File: src/rtl/fpu_pkg.sv
// Shared floating-point package: binary32 constants, flag bit positions and
// the normalize-stage payload used by the multiplier post-processing stage.
package fpu_pkg;

  localparam int unsigned XLEN        = 32;
  localparam int unsigned EXP_W       = 10;  // signed exponent path, covers -127..384
  localparam int unsigned EXP_FIELD_W = 8;
  localparam int unsigned MANT_W      = 23;
  localparam int unsigned PROD_W      = 48;
  localparam int unsigned FLAG_W      = 4;

  localparam int unsigned BIAS    = 127;
  localparam int unsigned EXP_MAX = 255;
  localparam logic [XLEN-1:0] QNAN = 32'h7FC0_0000;

  // Bit positions inside {invalid, overflow, underflow, inexact}
  localparam int unsigned FLAG_INVALID   = 3;
  localparam int unsigned FLAG_OVERFLOW  = 2;
  localparam int unsigned FLAG_UNDERFLOW = 1;
  localparam int unsigned FLAG_INEXACT   = 0;

  // Normalized product waiting for rounding; exp is two's complement
  typedef struct packed {
    logic              sign;
    logic [EXP_W-1:0]  exp;
    logic [MANT_W-1:0] mant;
    logic              g;
    logic              s;
    logic              is_nan;
    logic              is_inf;
    logic              is_zero;
  } s1_payload_t;

endpackage

File: src/rtl/fp_mul_round_stage_if.sv
// Handshake bundle between the multiplier core, the round stage and its consumer.
//   in_*  : product from the multiplier core (valid/ready)
//   out_* : packed binary32 result and flags {invalid, overflow, underflow, inexact}
// slave  = round stage view, master = upstream/downstream environment view.
interface fp_mul_round_stage_if;
  import fpu_pkg::*;

  logic                in_valid;
  logic                in_ready;
  logic [PROD_W-1:0]   in_prod_mant;
  logic [EXP_W-1:0]    in_exp_sum;
  logic                in_sign;
  logic                in_is_nan;
  logic                in_is_inf;
  logic                in_is_zero;
  logic                out_valid;
  logic                out_ready;
  logic [XLEN-1:0]     out_result;
  logic [FLAG_W-1:0]   out_flags;

  modport slave (
    input  in_valid, in_prod_mant, in_exp_sum, in_sign, in_is_nan, in_is_inf, in_is_zero,
    input  out_ready,
    output in_ready, out_valid, out_result, out_flags
  );

  modport master (
    output in_valid, in_prod_mant, in_exp_sum, in_sign, in_is_nan, in_is_inf, in_is_zero,
    output out_ready,
    input  in_ready, out_valid, out_result, out_flags
  );

endinterface

File: src/rtl/fp_round_rne.sv
// Combinational round-to-nearest-even of a 23-bit fraction with guard/sticky.
//   mant, g, s, exp    : unrounded fraction, guard, sticky, signed exponent
//   rnd_mant, rnd_exp  : rounded fraction and exponent (bumped on carry-out)
//   inexact            : any discarded bit was set
module fp_round_rne
  import fpu_pkg::*;
(
  input  logic [MANT_W-1:0] mant,
  input  logic              g,
  input  logic              s,
  input  logic [EXP_W-1:0]  exp,
  output logic [MANT_W-1:0] rnd_mant,
  output logic [EXP_W-1:0]  rnd_exp,
  output logic              inexact
);

  logic              round_up;
  logic [MANT_W:0]   sum;

  // Ties go to the even neighbour: only round a tie up when the LSB is odd
  assign round_up = g & (s | mant[0]);
  assign sum      = {1'b0, mant} + (MANT_W+1)'(round_up);

  // Carry-out leaves the fraction all zeros and moves the hidden one up
  assign rnd_mant = sum[MANT_W-1:0];
  assign rnd_exp  = sum[MANT_W] ? exp + EXP_W'(1) : exp;
  assign inexact  = g | s;

endmodule

File: src/rtl/fp_mul_round_stage.sv
// Two-stage post-processing for the binary32 multiplier: S1 normalizes the raw
// 48-bit product, S2 rounds (RNE), handles overflow/underflow/specials and
// holds the packed result.
//   clk, rst : clock, asynchronous active-high reset
//   bus      : slave side of fp_mul_round_stage_if (input and output handshakes)
module fp_mul_round_stage
  import fpu_pkg::*;
(
  input  logic                 clk,
  input  logic                 rst,
  fp_mul_round_stage_if.slave  bus
);

  s1_payload_t        nrm_c;
  s1_payload_t        s1;
  logic               s1_valid;
  logic               s1_en;
  logic               s2_en;

  logic [MANT_W-1:0]  rnd_mant;
  logic [EXP_W-1:0]   rnd_exp;
  logic               rnd_inexact;
  logic signed [EXP_W-1:0] rexp_s;
  logic [XLEN-1:0]    res_c;
  logic [FLAG_W-1:0]  flags_c;

  // S2 moves when empty or drained; S1 moves when empty or emptied into S2
  assign s2_en        = !bus.out_valid || bus.out_ready;
  assign s1_en        = !s1_valid || s2_en;
  assign bus.in_ready = s1_en;

  // Normalize: product of two [1,2) significands lies in [1,4)
  always_comb begin
    nrm_c         = '0;
    nrm_c.sign    = bus.in_sign;
    nrm_c.is_nan  = bus.in_is_nan;
    nrm_c.is_inf  = bus.in_is_inf;
    nrm_c.is_zero = bus.in_is_zero;
    if (bus.in_prod_mant[PROD_W-1]) begin
      nrm_c.mant = bus.in_prod_mant[46:24];
      nrm_c.g    = bus.in_prod_mant[23];
      nrm_c.s    = |bus.in_prod_mant[22:0];
      nrm_c.exp  = bus.in_exp_sum + EXP_W'(1);
    end else begin
      nrm_c.mant = bus.in_prod_mant[45:23];
      nrm_c.g    = bus.in_prod_mant[22];
      nrm_c.s    = |bus.in_prod_mant[21:0];
      nrm_c.exp  = bus.in_exp_sum;
    end
  end

  fp_round_rne u_round (
    .mant     (s1.mant),
    .g        (s1.g),
    .s        (s1.s),
    .exp      (s1.exp),
    .rnd_mant (rnd_mant),
    .rnd_exp  (rnd_exp),
    .inexact  (rnd_inexact)
  );

  assign rexp_s = $signed(rnd_exp);

  // Result selection, specials first, then range checks on the rounded exponent
  always_comb begin
    res_c   = '0;
    flags_c = '0;
    if (s1.is_nan || (s1.is_inf && s1.is_zero)) begin
      res_c                 = QNAN;
      flags_c[FLAG_INVALID] = s1.is_inf & s1.is_zero;
    end else if (s1.is_inf) begin
      res_c = {s1.sign, {EXP_FIELD_W{1'b1}}, MANT_W'(0)};
    end else if (s1.is_zero) begin
      res_c = {s1.sign, (XLEN-1)'(0)};
    end else if (rexp_s >= $signed(EXP_W'(EXP_MAX))) begin
      res_c                  = {s1.sign, {EXP_FIELD_W{1'b1}}, MANT_W'(0)};
      flags_c[FLAG_OVERFLOW] = 1'b1;
      flags_c[FLAG_INEXACT]  = 1'b1;
    end else if (rexp_s <= $signed(EXP_W'(0))) begin
      res_c                   = {s1.sign, (XLEN-1)'(0)};
      flags_c[FLAG_UNDERFLOW] = 1'b1;
      flags_c[FLAG_INEXACT]   = 1'b1;
    end else begin
      res_c                 = {s1.sign, rnd_exp[EXP_FIELD_W-1:0], rnd_mant};
      flags_c[FLAG_INEXACT] = rnd_inexact;
    end
  end

  // Pipeline registers; data only loads with a valid item so a stalled output holds
  always_ff @(posedge clk or posedge rst) begin
    if (rst) begin
      s1_valid       <= 1'b0;
      s1             <= '0;
      bus.out_valid  <= 1'b0;
      bus.out_result <= '0;
      bus.out_flags  <= '0;
    end else begin
      if (s1_en) begin
        s1_valid <= bus.in_valid;
        if (bus.in_valid) s1 <= nrm_c;
      end
      if (s2_en) begin
        bus.out_valid <= s1_valid;
        if (s1_valid) begin
          bus.out_result <= res_c;
          bus.out_flags  <= flags_c;
        end
      end
    end
  end

endmodule

File: src/flat_wrapper.sv
// flat-port wrapper written by rule: the top's interface ports become plain ports
module fp_mul_round_stage_flat import fpu_pkg::*;
  (clk, rst, bus_in_valid, bus_in_prod_mant, bus_in_exp_sum, bus_in_sign, bus_in_is_nan, bus_in_is_inf, bus_in_is_zero, bus_out_ready, bus_in_ready, bus_out_valid, bus_out_result, bus_out_flags);
  fp_mul_round_stage_if bus_i ();
  input  logic clk;
  input  logic rst;
  input wire logic [$bits(bus_i.in_valid)-1:0] bus_in_valid;
  input wire logic [$bits(bus_i.in_prod_mant)-1:0] bus_in_prod_mant;
  input wire logic [$bits(bus_i.in_exp_sum)-1:0] bus_in_exp_sum;
  input wire logic [$bits(bus_i.in_sign)-1:0] bus_in_sign;
  input wire logic [$bits(bus_i.in_is_nan)-1:0] bus_in_is_nan;
  input wire logic [$bits(bus_i.in_is_inf)-1:0] bus_in_is_inf;
  input wire logic [$bits(bus_i.in_is_zero)-1:0] bus_in_is_zero;
  input wire logic [$bits(bus_i.out_ready)-1:0] bus_out_ready;
  output wire logic [$bits(bus_i.in_ready)-1:0] bus_in_ready;
  output wire logic [$bits(bus_i.out_valid)-1:0] bus_out_valid;
  output wire logic [$bits(bus_i.out_result)-1:0] bus_out_result;
  output wire logic [$bits(bus_i.out_flags)-1:0] bus_out_flags;
  assign bus_i.in_valid = bus_in_valid;
  assign bus_i.in_prod_mant = bus_in_prod_mant;
  assign bus_i.in_exp_sum = bus_in_exp_sum;
  assign bus_i.in_sign = bus_in_sign;
  assign bus_i.in_is_nan = bus_in_is_nan;
  assign bus_i.in_is_inf = bus_in_is_inf;
  assign bus_i.in_is_zero = bus_in_is_zero;
  assign bus_i.out_ready = bus_out_ready;
  assign bus_in_ready = bus_i.in_ready;
  assign bus_out_valid = bus_i.out_valid;
  assign bus_out_result = bus_i.out_result;
  assign bus_out_flags = bus_i.out_flags;
  fp_mul_round_stage u_core (.clk(clk), .rst(rst), .bus(bus_i));
endmodule
File: config.mk
export PLATFORM = ihp-sg13g2
export DESIGN_NAME = fp_mul_round_stage_flat
export DESIGN_NICKNAME = d
export VERILOG_FILES = /design/src/rtl/fpu_pkg.sv /design/src/rtl/fp_mul_round_stage_if.sv /design/src/rtl/fp_round_rne.sv /design/src/rtl/fp_mul_round_stage.sv /design/src/flat_wrapper.sv
export SDC_FILE = /design/constraint.sdc
export NUM_CORES = 1
export LEC_CHECK = 0
export CAP_MARGIN = 25
export CORE_MARGIN = 20
export CORE_UTILIZATION = 60
export CTS_BUF_LIST = sg13g2_buf_4
export CTS_CLUSTER_DIAMETER = 150
export DETAILED_ROUTE_END_ITERATION = 8
export DONT_BUFFER_PORTS = 1
export PLACE_DENSITY_LB_ADDON = 0.12
export SLEW_MARGIN = 20
export SYNTH_ARGS = -nofsm -noshare
export SYNTH_HDL_FRONTEND = slang
export SYNTH_SLANG_ARGS = --single-unit
File: constraint.sdc
create_clock -name clk -period 2.2 [get_ports clk]
set_input_delay 0.22 -clock clk [delete_from_list [all_inputs] [get_ports clk]]
set_output_delay 0.22 -clock clk [all_outputs]
set_load 0.05 [all_outputs]
==> results.json <==
{
  "violations": "fanout limit",
  "power_per_cell_area_mw_per_mm2": 401,
  "setup-tns-final_ns": 0,
  "grt_pass1_vias": 3422,
  "place_inst": 485,
  "critPathRequiredTime_ns": 2.35,
  "worst_pin_slew_ns": 0.276,
  "synth.yosys.seq_area_share_pct": 49.2,
  "reg2regPathDepth": 7,
  "worstPathMaxFanout": 8,
  "finalMaxSlewViolations": 0,
  "power_frac_comb_pct": 9.3,
  "rows": 29,
  "portBuffers": 0,
  "reg2reg_slack_ns": 0.49,
  "clkPwrFrac_pct": 18.3,
  "yosys_warnings": 1,
  "worstSkewPairLatency_ns": 0.28,
  "wirelength_um": 13900,
  "maxCapViolations": 0,
  "synth_ff_type": "dfrbpq_1",
  "arrival_ns": 1.85,
  "cts.clk_slew.worst_paths_ns": 0.04,
  "min_path_type": "input port to register",
  "p_int_uw": 2480,
  "rsz0062_at_grt": "false",
  "nets": 570,
  "drv_fanout": 1,
  "core-area_sq_mm": 0.0124,
  "drive_gt1_share_pct": 4.95,
  "synth_cells": 485,
  "final_cell_mix": "nand2_1 (90), dfrbpq_1 (77), o21ai_1 (60)",
  "ir_worst_vdd_mv": 7.74,
  "setup_viol_count_final": 0,
  "startpoint_type": "register",
  "grt.total_usage_pct": 8.25,
  "die_w_um": 153,
  "syn_nets": 551,
  "via_per_inst": 6.57,
  "post-dp-hpwl_um": 11400,
  "netSwitchingFraction_pct": 21.4,
  "drtIter0Drc": 161,
  "power_uw": 3160,
  "overflow": 0,
  "antenna_cells": 0,
  "layout_commonest_cell": "nand2_1",
  "fin_worst_skew_ns": 0.00844,
  "syn_area_sq_mm": 0.00767,
  "start_util_pct": 62.0,
  "ys_types": 34,
  "numCtsBuffers": 17,
  "tap_cells": 0,
  "io_pins": 104,
  "synthToLayoutAreaGrowth_pct": 2.67,
  "timing.rr.end": "u_core.bus.out_result[20]",
  "worstSetupPathType": "register to register",
  "critPathCaptureType": "register",
  "seqPwrFrac_pct": 72.4,
  "cp-endpoint": "u_core.bus.out_result[20]",
  "syn_avg_cell_area_sq_um": 15.8,
  "ant_nets": 0,
  "post-route-min-period_ns": 1.71,
  "cts_resized": 0,
  "slew_headroom_pct": 89.0,
  "layoutNonFillerInstCount": 505,
  "clock_sinks": 77,
  "dieArea_sq_mm": 0.0234,
  "cts_tree": "done",
  "fmax_mhz": 586,
  "hold_depth": 1,
  "htreeDepth": 4,
  "yosys-top-cells-area": "dfrbpq_1 (49%), nand2_1 (8.5%), o21ai_1 (7.1%)",
  "status": "finished, violations left",
  "ctsLongestPathBuffers": 2,
  "synth-seq-cells": 77,
  "switchingPower_uw": 675,
  "finalCritPeriodShare_pct": 77.6,
  "drc": 0,
  "synth.largest_area_cell": "dfrbpq_1",
  "hold_viol_final": 0,
  "vias": 3316,
  "die_h_um": 153,
  "grt_pass1_wl_um": 21900,
  "finalWeightedCongestion": 0.653,
  "holdBufCountCts": 0,
  "grt_max_degree": 53,
  "power_leakage_uw": 0.310,
  "cts-root-buf": "buf_4",
  "first_pass_iters": 5,
  "yosysTopAreaCellShare_pct": 49.2,
  "postCtsSetupRepairBufs": 0,
  "r2r_start": "u_core.s1[15]",
  "antenna_found_initial": 0,
  "startpoint": "u_core.s1[15]",
  "wire_per_inst_um": 27.6
}
-- cell usage after synthesis, types with 11 or more instances --
cell type / number
a21oi_1: 34
buf_1: 31
dfrbpq_1: 77
inv_1: 17
nand2_1: 90
nand4_1: 12
nor2_1: 13
nor2b_1: 25
nor3_1: 11
nor4_1: 12
o21ai_1: 60
xnor2_1: 17
xor2_1: 22
-- registers in the layout (all words and copies together), names as in the netlist --
signal,flops
u_core.bus.out_valid,1
u_core.s1,39
u_core.s1_valid,1
u_core.bus.out_result,32
u_core.bus.out_flags,4
-- worst max-delay path, stage by stage (launching register included) --
cell,delay (ns)
dfrbpq_1,0.23
nand4_1,0.27
nor4_1,0.27
a21oi_1,0.13
mux2_1,0.16
nand2_1,0.19
buf_1,0.20
o21ai_1,0.13
-- kinds of logic (layout without fill, tap and decap cells) --
group | after synthesis | count (layout) | share of synthesized area, %
buf+inv | 55 | 75 | 5.63
xor+xnor | 39 | 39 | 7.38
compound gates | 106 | 106 | 12.9
simple gates | 201 | 201 | 23.2
mux | 7 | 7 | 1.66
flops | 77 | 77 | 49.2
-- how the worst min path moves through the flow --
stage	start	slack, ns	endpoint
floorplan	u_core.s1[38]	0.27	u_core.bus.out_result[31]
global placement	u_core.s1[38]	0.30	u_core.bus.out_result[31]
detailed placement	u_core.s1_valid	0.29	u_core.bus.out_valid
CTS	bus_in_valid	0.02	u_core.s1_valid
global route	bus_in_valid	0.003	u_core.s1_valid
finish	bus_in_valid	0.04	u_core.s1_valid
-- cell type report --
cell class / instances / area, sq um
inverter: 17 / 92.5
clock buffer: 17 / 247
clock inverter: 3 / 16.3
fill: 662 / 4490
multi-input combinational: 353 / 3470
timing repair buffer: 38 / 281
sequential: 77 / 3770
-- through the flow --
step | utilization (%) | cell area [sq um] | setup slack, ns | hold slack, ns
floorplan | - | 7670 | 0.434 | 0.272
global placement | 61.6 | 7610 | 0.598 | 0.297
detailed placement | 61.6 | 7610 | 0.566 | 0.292
CTS | 63.7 | 7870 | 0.518 | 0.0155
global route | 63.7 | 7870 | 0.380 | 0.00281
finish | 63.7 | 7870 | 0.493 | 0.0373
-- power by group through the flow --
stage               clock, uW  combinational (uW)  sequential [uW]
global route              641                 334             2310
CTS                       596                 297             2290
detailed placement          0                 294             2310
floorplan                   0                 278             2260
finish                    578                 295             2290
global placement            0                 287             2310
-- layer usage --
metal   routed length, um  part of all wire, %  global-route usage, %
Metal4                272                  2.0                 0.0780
Metal5                 16                 0.11                      0
Metal2               6470                   46                   18.2
Metal3               7160                   51                   15.0
(Power assumes the default switching activity.)
